File: src/rtl/fetch_queue_pkg.sv
// Shared types and constants for the instruction-fetch front end.
// Defines a fetch entry as a {pc, instr} pair.
package fetch_queue_pkg;
    localparam int          XLEN         = 32;
    localparam logic [31:0] RESET_PC_DEF = 32'h0000_0000;
    localparam logic [31:0] NOP_INSTR    = 32'h0000_0013;

    typedef struct packed {
        logic [XLEN-1:0] pc;
        logic [XLEN-1:0] instr;
    } fetch_entry_t;

    localparam int ENTRY_W = $bits(fetch_entry_t);
endpackage

File: src/rtl/fetch_fifo.sv
// Purpose: synchronous FIFO of fetch entries, with a flush input and zeroed storage on reset.
// Latency: a pushed entry becomes the head on the cycle after the push.
// Backpressure: a push while full is dropped and a pop while empty is ignored; the caller budgets credits.
module fetch_fifo
    import fetch_queue_pkg::*;
#(
    parameter int DEPTH = 4
) (
    input  logic                       clk,
    input  logic                       rst,
    input  logic                       flush,
    input  logic                       push,
    input  fetch_entry_t               push_dat,
    input  logic                       pop,
    output logic [$clog2(DEPTH+1)-1:0] count,
    output fetch_entry_t               head
);
    localparam int AW = $clog2(DEPTH);
    localparam int CW = $clog2(DEPTH+1);

    fetch_entry_t    mem [DEPTH];
    logic [AW-1:0]   rd_ptr;
    logic [AW-1:0]   wr_ptr;
    logic            do_push;
    logic            do_pop;

    assign do_push = push && (count != CW'(DEPTH));
    assign do_pop  = pop && (count != '0);
    assign head    = mem[rd_ptr];

    always_ff @(posedge clk or posedge rst) begin
        if (rst) begin
            rd_ptr <= '0;
            wr_ptr <= '0;
            count  <= '0;
            for (int i = 0; i < DEPTH; i++) begin
                mem[i] <= '0;
            end
        end else if (flush) begin
            rd_ptr <= '0;
            wr_ptr <= '0;
            count  <= '0;
        end else begin
            if (do_push) begin
                mem[wr_ptr] <= push_dat;
                wr_ptr      <= wr_ptr + AW'(1);
            end
            if (do_pop) begin
                rd_ptr <= rd_ptr + AW'(1);
            end
            count <= count + CW'(do_push) - CW'(do_pop);
        end
    end
endmodule

File: src/rtl/fetch_queue.sv
// Purpose: sequential-PC fetch front end feeding decode; redirect flushes queued and in-flight fetches. Optional macro: FETCH_BYPASS_EN.
// Latency: issue to id_valid is 2 cycles, or 1 cycle through the empty-queue bypass when FETCH_BYPASS_EN is defined.
// Backpressure: id_valid/id_ready handshake; fetch stalls once queued entries plus the in-flight request would reach DEPTH.
module fetch_queue
    import fetch_queue_pkg::*;
#(
    parameter int          DEPTH    = 4,
    parameter logic [31:0] RESET_PC = RESET_PC_DEF
) (
    input  logic            clk,
    input  logic            rst,
    output logic            imem_en,
    output logic [XLEN-1:0] imem_addr,
    input  logic [XLEN-1:0] imem_rdata,
    input  logic            redirect,
    input  logic [XLEN-1:0] redirect_pc,
    output logic            id_valid,
    input  logic            id_ready,
    output logic [XLEN-1:0] id_instr,
    output logic [XLEN-1:0] id_pc,
    output logic [XLEN-1:0] fetch_pc
);
    localparam int CW = $clog2(DEPTH+1);
    localparam int UW = CW + 1;

    logic [XLEN-1:0] req_pc;
    logic            inflight;
    logic [CW-1:0]   count;
    fetch_entry_t    head;
    fetch_entry_t    resp;
    logic [UW-1:0]   used;
    logic            resp_vld;
    logic            push;
    logic            pop;

    // The in-flight request already owns a slot, so the FIFO can never overflow.
    assign used      = UW'(count) + UW'(inflight);
    assign imem_en   = !rst && !redirect && (used < UW'(DEPTH));
    assign imem_addr = fetch_pc;
    assign resp_vld  = inflight && !redirect;
    assign resp      = '{pc: req_pc, instr: imem_rdata};

`ifdef FETCH_BYPASS_EN
    logic bypass;
    assign bypass   = resp_vld && (count == '0);
    assign id_valid = bypass || ((count != '0) && !redirect);
    assign id_instr = bypass ? imem_rdata : head.instr;
    assign id_pc    = bypass ? req_pc : head.pc;
    assign push     = resp_vld && !(bypass && id_ready);
    assign pop      = (count != '0) && !redirect && id_ready;
`else
    assign id_valid = (count != '0) && !redirect;
    assign id_instr = head.instr;
    assign id_pc    = head.pc;
    assign push     = resp_vld;
    assign pop      = id_valid && id_ready;
`endif

    always_ff @(posedge clk or posedge rst) begin
        if (rst) begin
            fetch_pc <= RESET_PC;
            req_pc   <= '0;
            inflight <= 1'b0;
        end else if (redirect) begin
            fetch_pc <= redirect_pc & ~32'h3;
            inflight <= 1'b0;
        end else begin
            inflight <= imem_en;
            if (imem_en) begin
                fetch_pc <= fetch_pc + 32'd4;
                req_pc   <= fetch_pc;
            end
        end
    end

    fetch_fifo #(
        .DEPTH (DEPTH)
    ) u_fifo (
        .clk      (clk),
        .rst      (rst),
        .flush    (redirect),
        .push     (push),
        .push_dat (resp),
        .pop      (pop),
        .count    (count),
        .head     (head)
    );
endmodule

File: config.mk
export PLATFORM = asap7
export DESIGN_NAME = fetch_queue
export DESIGN_NICKNAME = d
export VERILOG_FILES = /design/src/rtl/fetch_queue_pkg.sv /design/src/rtl/fetch_fifo.sv /design/src/rtl/fetch_queue.sv
export SDC_FILE = /design/constraint.sdc
export NUM_CORES = 1
export LEC_CHECK = 0
export ABC_CLOCK_PERIOD_IN_PS = 960
export BUFFER_PORTS_ARGS = -buffer_cell BUFx2_ASAP7_75t_R
export CAP_MARGIN = 10
export CORE_AREA = 1 1 37.5 19.5
export CORNER = TC
export CTS_CLUSTER_DIAMETER = 30
export DETAILED_ROUTE_END_ITERATION = 8
export DIE_AREA = 0 0 38.5 20.5
export PLACE_DENSITY_LB_ADDON = 0.1
export REMOVE_ABC_BUFFERS = 1
export SYNTH_ARGS = -nofsm -noshare
export SYNTH_HDL_FRONTEND = slang
export SYNTH_HIERARCHICAL = 1
export SYNTH_MINIMUM_KEEP_SIZE = 0
export SYNTH_SLANG_ARGS = --single-unit
File: constraint.sdc
# times in ps, capacitances in fF
create_clock -name clk -period 960 [get_ports clk]
set_clock_uncertainty 10 [all_clocks]
set_input_delay 192 -clock clk [delete_from_list [all_inputs] [get_ports clk]]
set_output_delay 192 -clock clk [all_outputs]
set_load 2 [all_outputs]
After elaboration in Yosys (flattened, before gate mapping)
Cells that the tools add are included.
{ "word_totals": {"reg_bits": 328, "latchBits": 0, "ram_bits": 0, "romBits": 0, "input_bits": 68, "elab_cells": 58, "mem_count": 0} }
{ "classes": {"addsub": 6, "mul": 0, "n_div": 0, "order_cmp": 4, "n_eq_ne": 1, "n_shift": 0, "mux": 14, "n_bitwise": 3, "n_reduce_logical": 16} }
{ "op_table": {"columns": ["op", "count"], "rows": [
  ["256-bit bitwise mux", 1],
  ["64-bit 2-to-1 mux", 3],
  ["64-bit binary-select mux with 2-bit select", 1],
  ["64-bit demux with 2-bit select", 1],
  ["32-bit 2-to-1 mux", 2],
  ["32-bit by 3-bit adder with 32-bit output (second input constant)", 1],
  ["1-bit logical AND", 8],
  ["2-bit 2-to-1 mux", 4],
  ["3-bit >= comparator (second input constant)", 2],
  ["2-bit inverter with 3-bit output", 2],
  ["2-bit nonzero test", 3],
  ["2-bit by 1-bit adder with 2-bit output (second input constant)", 2],
  ["3-bit by 1-bit adder with 4-bit output", 1],
  ["4-bit by 3-bit < comparator with 1-bit output (second input constant)", 1],
  ["2-bit AND reduction", 2],
  ["3-bit by 1-bit adder with 3-bit output", 1],
  ["3-bit by 1-bit < comparator with 1-bit output (second input constant)", 1],
  ["3-bit 2-to-1 mux", 1],
  ["3-bit inequality test (second input constant)", 1],
  ["3-bit nonzero test", 1],
  ["3-bit by 1-bit subtractor with 3-bit output", 1],
  ["1-bit logical NOT", 2],
  ["1-bit 2-to-1 mux", 1],
  ["1-bit inverter", 1]
]} }

Logic depth before layout (Yosys ltp)
Gate-level depths: netlist of the first run.
{ "logic_depth": {"word_depth": 6, "ltp_mapped": 10, "mapped_depth_nobuf": 10} }

Hierarchy
The synthesis of the first run kept the hierarchy.
{ "modules_own_cells": {"columns": ["module", "instances", "cells_each", "area_each_um2"], "rows": [
  ["fetch_fifo", 1, 1547, 212.518],
  ["fetch_queue", 1, 397, 52.124]
]} }

Worst setup path after synthesis of the first run
OpenSTA, ideal clock, no wires.
{ "synth_path": {"path_type": "input to output", "start": "input rst", "end": "output imem_en", "arrival_ps": 373.2, "t_required_ps": 758.0, "path_slack_ps": 384.8, "path_stages": 6, "path_cell_list": "OR3x1 > AO21x1 > BUFx2 > INVx1 > BUFx2 > BUFx2"} }
{ "synth_between": {"elab_chain_len": 3} }
{ "synth_rtl": {"columns": ["item", "line_no", "source"], "rows": [
  ["start: declaration", "fetch_queue.sv:11", "input logic rst,"],
  ["1-bit logical NOT (no source line)", null, null],
  ["1-bit logical AND (2 in series)", "fetch_queue.sv:38", "assign imem_en = !rst && !redirect && (used < UW'(DEPTH));"],
  ["end: declaration", "fetch_queue.sv:12", "output logic imem_en,"]
]} }
No other way between the ends.

Worst setup path in the final report of the first run
{ "layout_path": {"start": "register u_fifo.rd_ptr[0]", "end": "output id_instr[31]"} }
{ "layout_between": {"elab_chain_len": 4} }
{ "layout_rtl": {"columns": ["item", "line_no", "source"], "rows": [
  ["start: declaration", "fetch_fifo.sv:22", "logic [AW-1:0] rd_ptr;"],
  ["start signal: assignment", "fetch_fifo.sv:49", "rd_ptr <= rd_ptr + AW'(1);"],
  ["2-bit inverter with 3-bit output (not written as such)", "fetch_fifo.sv:29", "assign head = mem[rd_ptr];"],
  ["64-bit binary-select mux with 2-bit select", "fetch_fifo.sv:29", null],
  ["64-bit 2-to-1 mux (not written as such) (2 in series)", "fetch_fifo.sv:29", null],
  ["end: declaration", "fetch_queue.sv:19", "output logic [XLEN-1:0] id_instr,"]
]} }
No other way between the ends. The select of a mux whose other input is x is not followed.

==> impl_metrics.yaml, run 1 <==
outcome:
  status: "complete, but fails checks"
  violations: "max-slew violations"
final_layout:
  final_core_util: 0.4330
  finish.instance_area_sq_um: 289.8
  fillerInstances: 3484
  final_common_cell: "INVx1"
  drive_gt1_frac: 0.2789
  stdcell_count: 2487
  diodes: 0
  final_net_count: 2374
  final_cell_mix: "INVx1 (330), DFFASRHQNx1 (324), TIEHIx1 (324)"
  syn2layout_area_growth_pct: 9.503
clocking:
  cts_buffers: 18
  cts_tree: "built"
  cts_post_setup_buffers_inserted: 0
  cts.clk_slew.worst_paths_ps: 19
  cts-root-buf: "BUFx8"
  cts.repair.resized: 0
  cts.sinks: 324
  clk_latency_ps: 90
  h-tree-depth: 1
  holdBufCountCts: 0
  max-clock-path-buffers: 3
routing:
  drtIter0Drc: 386
  drc: 0
  ant_nets: 0
  vias_per_cell: 7.913
  firstDrtPassIters: 5
  wl_per_cell_um: 2.697
  via_count: 19680
  totalWireLength_um: 6707
sta:
  hold_viol_final: 0
  slew_headroom: -0.08204
  timing.final.crit_share: 0.6494
  setup_ws_ps: 336.6
  slew_viol_final: 78
  tightest_slew_ps: 346.3
  finalCriticalPeriod_ps: 623.4
  tns_ps: 0
  fmax_ghz: 1.604
  finalSetupViolCount: 0
  rsz0062_at_grt: "no"
grt:
  grt_max_degree: 195
  grt_pass1_wl_um: 10020
  grt_usage: 0.09965
  grt_pass1_vias: 17220
  grt_overflow: 0
placed_design:
  globalplace.congestion: 0.5374
  dp_slack_ps: 268.6
  placed_area_sq_um: 282.4
  dp.cells: 2456
  dp_hpwl_um: 3732
  io_buffers: 191
worst_setup_path:
  cp_cell_sequence: "BUFx6f -> OA211x2 -> AO21x1 -> BUFx2"
  slowest_stage: "OA211x2"
  cp_top_family: "compound AO/OA/AOI/OAI gates"
  worst_ep_arrival_time_ps: 421
  path_buf_inv: 2
  critical-path-max-stage-delay_ps: 83
  critical_path_class: "register to output port"
  startpoint_type: "register"
  crit_fanout: 123
  required_ps: 758
  endpoint_kind: "output port"
power_and_ir_drop:
  combPwrFrac: 0.288
  power_density_nw_per_um2: 3482
  p_seq_frac: 0.421
  leakage_uw: 0.2070
  p_clk_frac: 0.291
  p_int_uw: 679.1
  ir_drop_v: 0.001376
  power_switching_uw: 329.6
  swShare: 0.3267
synthesis:
  synth_cells: 1944
  synth_warnings: 33
  avgSynthCellArea_sq_um: 0.1361
  yosysSeqAreaShare: 0.4641
  synth_seq_cells: 324
  netlist_area_sq_um: 264.6
  yosysUniqueCellTypes: 38
floorplanning:
  die_w_um: 38.50
  die_h_um: 20.50
  start_util: 0.3954
  coreArea_sq_um: 669.2
  die_area_sq_um: 789.3
  ioPinCount: 198
  rows: 68
run:
  cap_viol_max_count: 0
hold_path:
  hp-class: "register to register"
-- registers in the layout, indices dropped and copies added, names as in the netlist --
name           cells
u_fifo/mem       256
fetch_pc          30
req_pc            30
u_fifo/count       3
u_fifo/rd_ptr      2
u_fifo/wr_ptr      2
inflight           1
-- routing by layer --
layer  share of wire  vias to the layer above  global-route usage  wire, um
M1                 -                     6902                   -         -
M2              0.44                    11340              0.2662      2941
M3              0.45                     1223              0.1880      2996
M4             0.082                      215             0.01723       547
M5             0.033                        0             0.01659       221
M6                 0                        0                   0         0
M7                 0                        -                   0         0
-- power by group through the flow --
| stage | Sequential (uW) | Combinational, uW | Clock, uW |
|---|---|---|---|
| after floorplan | 431 | 222 | 0 |
| after global placement | 432 | 290 | 0 |
| after detailed placement | 433 | 291 | 0 |
| after CTS | 425 | 293 | 297 |
| after global routing | 427 | 307 | 307 |
| final | 424 | 291 | 294 |
-- through the flow --
step                power (uW)  hold WS, ps
finish                    1009        47.42
global route              1042        49.38
CTS                       1014        47.80
detailed placement       723.8        48.18
global placement         721.7        48.28
floorplan                653.9        46.03
-- area by class of cell --
class	count	area [sq um]	share of cell area
well taps	171	4.986	0.01721
clock buffers	28	6.809	0.02350
flip-flops and latches	324	122.8	0.4238
tie cells	336	14.70	0.05071
multi-input cells	1074	108.5	0.3743
repair buffers	214	16.58	0.05720
inverters	337	14.89	0.05137
clock inverters	3	0.5395	0.001862
-- cells in the mapped netlist, drive strengths merged --
master	number	area share
INV	337	0.056
DFFASRHQN	324	0.46
OA21	284	0.11
BUF	206	0.070
AO21	159	0.053
NAND2	153	0.051
OR4	136	0.052
AOI21	74	0.033
OA211	73	0.032
AND4	66	0.025
OR3	26	0.0086
AND2	20	0.0066
AO32	11	0.0048
NOR2	11	0.0036
AND3	10	0.0033
AO22	9	0.0045
AO221	7	0.0039
OR2	6	0.0020
NOR3	5	0.0030
OR5	5	0.0022
XNOR2	4	0.0024
AND5	3	0.0013
AO31	3	0.0026
OAI21	3	0.0013
AOI211	2	0.0013
TIEHI	2	0.00033
AO211	1	0.00088
AO222	1	0.00066
FA	1	0.00077
TIELO	1	0.00017
XOR2	1	0.00061
-- path summary, 6_finish.rpt --
check / start / endpoint / slack [ps] / cells after the start
worst max-delay path: u_fifo/rd_ptr[0] / id_instr[31] / 337 / 4
worst min-delay path: req_pc[24] / req_pc[24] / 47 / 1
worst max register to register: u_fifo/wr_ptr[0] / u_fifo/mem[47] / 463 / 5
worst min register to register: req_pc[24] / req_pc[24] / 47 / 1
max in group asynchronous: rst / u_fifo/mem[142] / 631 / 3
min in group asynchronous: rst / req_pc[16] / 112 / 2
-- logic make-up after synthesis --
group	synth area share
buffers and inverters	0.1255
AOI/OAI and AO/OA	0.2469
other	0.0004958
and+or+nand+nor	0.1592
xor gates and xnor gates	0.003030
adders and majority gates	0.0007713
DFF	0.4641
(Power assumes the default switching activity.)
==> inputs of run 2 (changes only) <==
ABC_CLOCK_PERIOD_IN_PS = 587   (was 960)
clock period = 587 ps   (was 960 ps; I/O delays follow)
==> impl_metrics.yaml, run 2 (synthesis results as in run 1) <==
grt:
  grt_pass1_wl_um: 10190
  grt_usage: 0.1013
  grt_overflow: 0
  grt_max_degree: 131
  grt_pass1_vias: 17770
clocking:
  cts-root-buf: "BUFx8"
  max-clock-path-buffers: 3
  clk_latency_ps: 92
  cts.clk_slew.worst_paths_ps: 18
  cts.repair.resized: 0
  h-tree-depth: 1
  cts_post_setup_buffers_inserted: 0
  cts_buffers: 18
  holdBufCountCts: 0
  cts_tree: "built"
  cts.sinks: 324
placed_design:
  dp.cells: 2466
  globalplace.congestion: 0.5406
  io_buffers: 191
  dp_slack_ps: 126.9
  placed_area_sq_um: 284.0
  dp_hpwl_um: 3794
routing:
  route.m3.wl_um: 3122
  wl_per_cell_um: 2.710
  ant_nets: 0
  routed-wl-m4_um: 552
  wl_m2_um: 2886
  drtIter0Drc: 489
  firstDrtPassIters: 5
  totalWireLength_um: 6770
  via_count: 19800
  drc: 0
  vias_per_cell: 7.926
power_and_ir_drop:
  p_seq_frac: 0.422
  combPwrFrac: 0.291
  p_int_uw: 1093
  power_density_nw_per_um2: 5648
  leakage_uw: 0.2105
  p_clk_frac: 0.287
  totalPowerFinal_uw: 1643
  swShare: 0.3346
  ir_drop_v: 0.002155
  power_switching_uw: 549.9
worst_setup_path:
  critical_path_class: "register to output port"
  worst_ep_arrival_time_ps: 421
  cp_cell_sequence: "BUFx24 -> OA211x2 -> AO21x1 -> BUFx2"
  r2r_cells: 10
  r2r_end: "u_fifo/count[2]"
  r2r_start: "u_fifo/count[1]"
  critical-path-max-stage-delay_ps: 109
  rrSetupSlack_ps: 174
  cp.depth: 4
  crit_fanout: 107
  path_buf_inv: 2
  required_ps: 460
  cp_top_family: "flip-flops"
  slowest_stage: "DFFASRHQNx1"
  startpoint_type: "register"
  crit_start: "u_fifo/rd_ptr[0]"
  endpoint_kind: "output port"
  critPathCapture: "id_pc[31]"
floorplanning:
  coreArea_sq_um: 669.2
  die_w_um: 38.50
  start_util: 0.3954
  rows: 68
  die_area_sq_um: 789.3
  ioPinCount: 198
  die_h_um: 20.50
final_layout:
  stdcell_count: 2498
  diodes: 0
  syn2layout_area_growth_pct: 9.944
  reg.largest.list: "u_fifo/mem (256), fetch_pc (30), req_pc (30)"
  top_register: "u_fifo/mem"
  drive_gt1_frac: 0.2823
  final_net_count: 2384
  finish.instance_area_sq_um: 291.0
  largest_reg_flops: 256
  final_cell_mix: "INVx1 (330), DFFASRHQNx1 (324), TIEHIx1 (324)"
  final_common_cell: "INVx1"
sta:
  timing.final.crit_share: 0.9335
  slew_viol_final: 0
  holdWs_ps: 38.73
  setup_ws_ps: 39.05
  finalSetupViolCount: 0
  rsz0062_at_grt: "no"
  fmax_ghz: 1.825
  slew_headroom: 0.2826
  hold_viol_final: 0
  tightest_slew_ps: 229.6
  finalCriticalPeriod_ps: 547.9
outcome:
  status: "completed"
hold_path:
  hp-class: "input port to asynchronous set/reset pin"
run:
  cap_viol_max_count: 0
run 2: worst register-to-register path: cells and delay by family, from the launching register on:
family	cells	stage delay [ps]
flip-flops	1	85
AND/OR/NAND/NOR	3	87
adder cells (fa/ha/maj)	1	28
AO/OA/AOI/OAI	2	67
buffers and inverters	2	46
XOR/XNOR	2	70
run 2: power by group through the flow:
stage	Sequential (uW)	Combinational [uW]	Clock, uW
detailed placement	707	478	0
global route	699	504	496
CTS	695	480	477
global placement	706	475	0
finish	693	477	472
floorplan	705	364	0
run 2: through the flow:
stage                       util  TNS [ps]
after CTS                 0.4348         0
final                     0.4348         0
after detailed placement  0.4244         0
after global routing      0.4348         0
after global placement    0.4244         0
after floorplan                -   -215562
run 2: cell type report:
type / count / area (sq um)
Tie cell: 336 / 14.70
Fill cell: 3498 / 378.3
Multi-Input combinational cell: 1074 / 108.5
Sequential cell: 324 / 122.8
Clock buffer: 23 / 6.080
Inverter: 337 / 14.89
Timing Repair Buffer: 224 / 18.15
Tap cell: 171 / 4.986
Clock inverter: 9 / 0.8602
run 2: worst min path at each step:
stage                              start         endpoint  cells past startpoint
after floorplan                req_pc[3]        req_pc[3]                      1
after global placement        req_pc[24]       req_pc[24]                      1
after detailed placement      req_pc[24]       req_pc[24]                      1
after CTS                  imem_rdata[1]  u_fifo/mem[129]                      2
after global routing      imem_rdata[26]  u_fifo/mem[154]                      2
final                                rst  u_fifo/count[0]                      2
run 2: routing by layer:
metal  track usage  part of all wire  vias to the layer above
M1               -                 -                     6923
M2          0.2623              0.43                    11420
M3          0.1974              0.46                     1238
M4         0.01950             0.082                      216
M5         0.01550             0.031                        0
M6               0                 0                        0
M7               0                 0                        -
==> inputs of run 3 (changes only) <==
ABC_CLOCK_PERIOD_IN_PS = 500   (was 587)
CTS_BUF_LIST = BUFx4_ASAP7_75t_R BUFx8_ASAP7_75t_R   (was default)
clock period = 500 ps   (was 587 ps; I/O delays follow)
==> impl_metrics.yaml, run 3 (synthesis results as in run 1) <==
outcome:
  status: "complete, but fails checks"
  violations: "max-slew violations, negative setup slack"
worst_setup_path:
  r2r_end: "fetch_pc[23]"
  r2r_start: "fetch_pc[2]"
  required_ps: 390
  cp_cell_sequence: "BUFx3 -> BUFx10 -> NAND2x1 -> OA21x2 -> AO21x1 -> BUFx2"
  path_buf_inv: 3
  endpoint_kind: "output port"
  critical-path-max-stage-delay_ps: 75
  slowest_stage: "DFFASRHQNx1"
  rrSetupSlack_ps: 90
  cp_top_family: "buffers and inverters"
  critical_path_class: "register to output port"
  crit_fanout: 96
  cp.depth: 6
  r2r_cells: 5
  worst_ep_arrival_time_ps: 397
  startpoint_type: "register"
routing:
  totalWireLength_um: 6843
  via_count: 19960
  ant_nets: 0
  wl_per_cell_um: 2.691
  drtIter0Drc: 480
  vias_per_cell: 7.849
  drc: 0
  firstDrtPassIters: 4
clocking:
  cts-root-buf: "BUFx8"
  h-tree-depth: 2
  cts.sinks: 324
  cts_tree: "built"
  holdBufCountCts: 0
  cts.clk_slew.worst_paths_ps: 16
  clk_latency_ps: 85
  cts_buffers: 39
  max-clock-path-buffers: 3
grt:
  grt_overflow: 0
  grt_pass1_wl_um: 10170
  grt_usage: 0.1016
  grt_pass1_vias: 17700
  grt_max_degree: 164
sta:
  rsz0062_at_grt: "yes"
  tns_ps: -50.41
  slew_headroom: -0.4481
  setup_ws_ps: -7.202
  fmax_ghz: 1.972
  finalSetupViolCount: 15
  tightest_slew_ps: 463.4
  finalCriticalPeriod_ps: 507.2
  timing.final.crit_share: 1.014
  hold_viol_final: 0
  slew_viol_final: 74
  holdWs_ps: 30.82
power_and_ir_drop:
  ir_drop_v: 0.001849
  power_density_nw_per_um2: 6971
  leakage_uw: 0.2179
placed_design:
  dp_hpwl_um: 3879
  dp_slack_ps: 82.67
  io_buffers: 191
  globalplace.congestion: 0.5498
  placed_area_sq_um: 284.5
final_layout:
  final_core_util: 0.4437
  largest_reg_flops: 256
  top_register: "u_fifo/mem"
  drive_gt1_frac: 0.3048
  syn2layout_area_growth_pct: 12.20
  diodes: 0
  final_cell_mix: "INVx1 (330), DFFASRHQNx1 (324), TIEHIx1 (324)"
  final_common_cell: "INVx1"
  reg.largest.list: "u_fifo/mem (256), fetch_pc (30), req_pc (30)"
  final_net_count: 2412
  finish.instance_area_sq_um: 296.9
hold_path:
  hold_path_end: "fetch_pc[3]"
  min_path_cells: 2
  min_from: "redirect_pc[3]"
  hp-class: "input port to register"
floorplanning:
  die_w_um: 38.50
  start_util: 0.3954
  die_h_um: 20.50
  die_area_sq_um: 789.3
  rows: 68
  ioPinCount: 198
  coreArea_sq_um: 669.2
run:
  cap_viol_max_count: 0
[run 3: routing by layer]
layer | part of all wire | vias to the layer above | global-route usage | wire length, um
M4 | 0.091 | 241 | 0.02587 | 623
M6 | 0 | 0 | 0 | 0
M7 | 0 | - | 0 | 0
M5 | 0.033 | 0 | 0.01918 | 225
M2 | 0.43 | 11430 | 0.2620 | 2914
M1 | - | 6996 | - | -
M3 | 0.45 | 1297 | 0.1915 | 3079
[run 3: worst max-delay path by stage]
| stage | startpoint | end | slack, ps |
|---|---|---|---|
| 2_1_floorplan | u_fifo/wr_ptr[0] | u_fifo/mem[128] | -680 |
| 3_3_place_gp | redirect | fetch_pc[27] | 84 |
| 3_5_place_dp | redirect | fetch_pc[27] | 83 |
| 4_1_cts | u_fifo/rd_ptr[1] | id_pc[29] | 7 |
| 5_1_grt | u_fifo/rd_ptr[0] | id_instr[27] | 2 |
| 6_report | u_fifo/rd_ptr[0] | id_instr[18] | -7 |
[run 3: where the power goes]
part | switching (uW) | leakage (uW) | internal [uW]
clock | 289 | 0.0142 | 396
combinational | 278 | 0.150 | 288
sequential | 81.1 | 0.0533 | 737
total | 648 | 0.218 | 1420
[run 3: stage by stage]
step,power (uW),cells
CTS,2074,2540
detailed placement,1394,2470
global route,2142,2543
floorplan,1255,2071
global placement,1389,2470
finish,2070,2543
[run 3: area by class of cell]
type	instances	area, sq um
Clock inverter	4	0.2916
Timing Repair Buffer	231	19.16
Multi-Input combinational cell	1074	109.7
Fill cell	3501	372.3
Inverter	337	14.89
Clock buffer	66	10.38
Tie cell	336	14.70
Sequential cell	324	122.8
Tap cell	171	4.986
[run 3: what timing repair did]
item                                    CTS  global route
hold endpoints to repair                  0             0
endpoints found under the setup margin    0            22
setup buffers                             0             2
gates resized for setup                   0            24
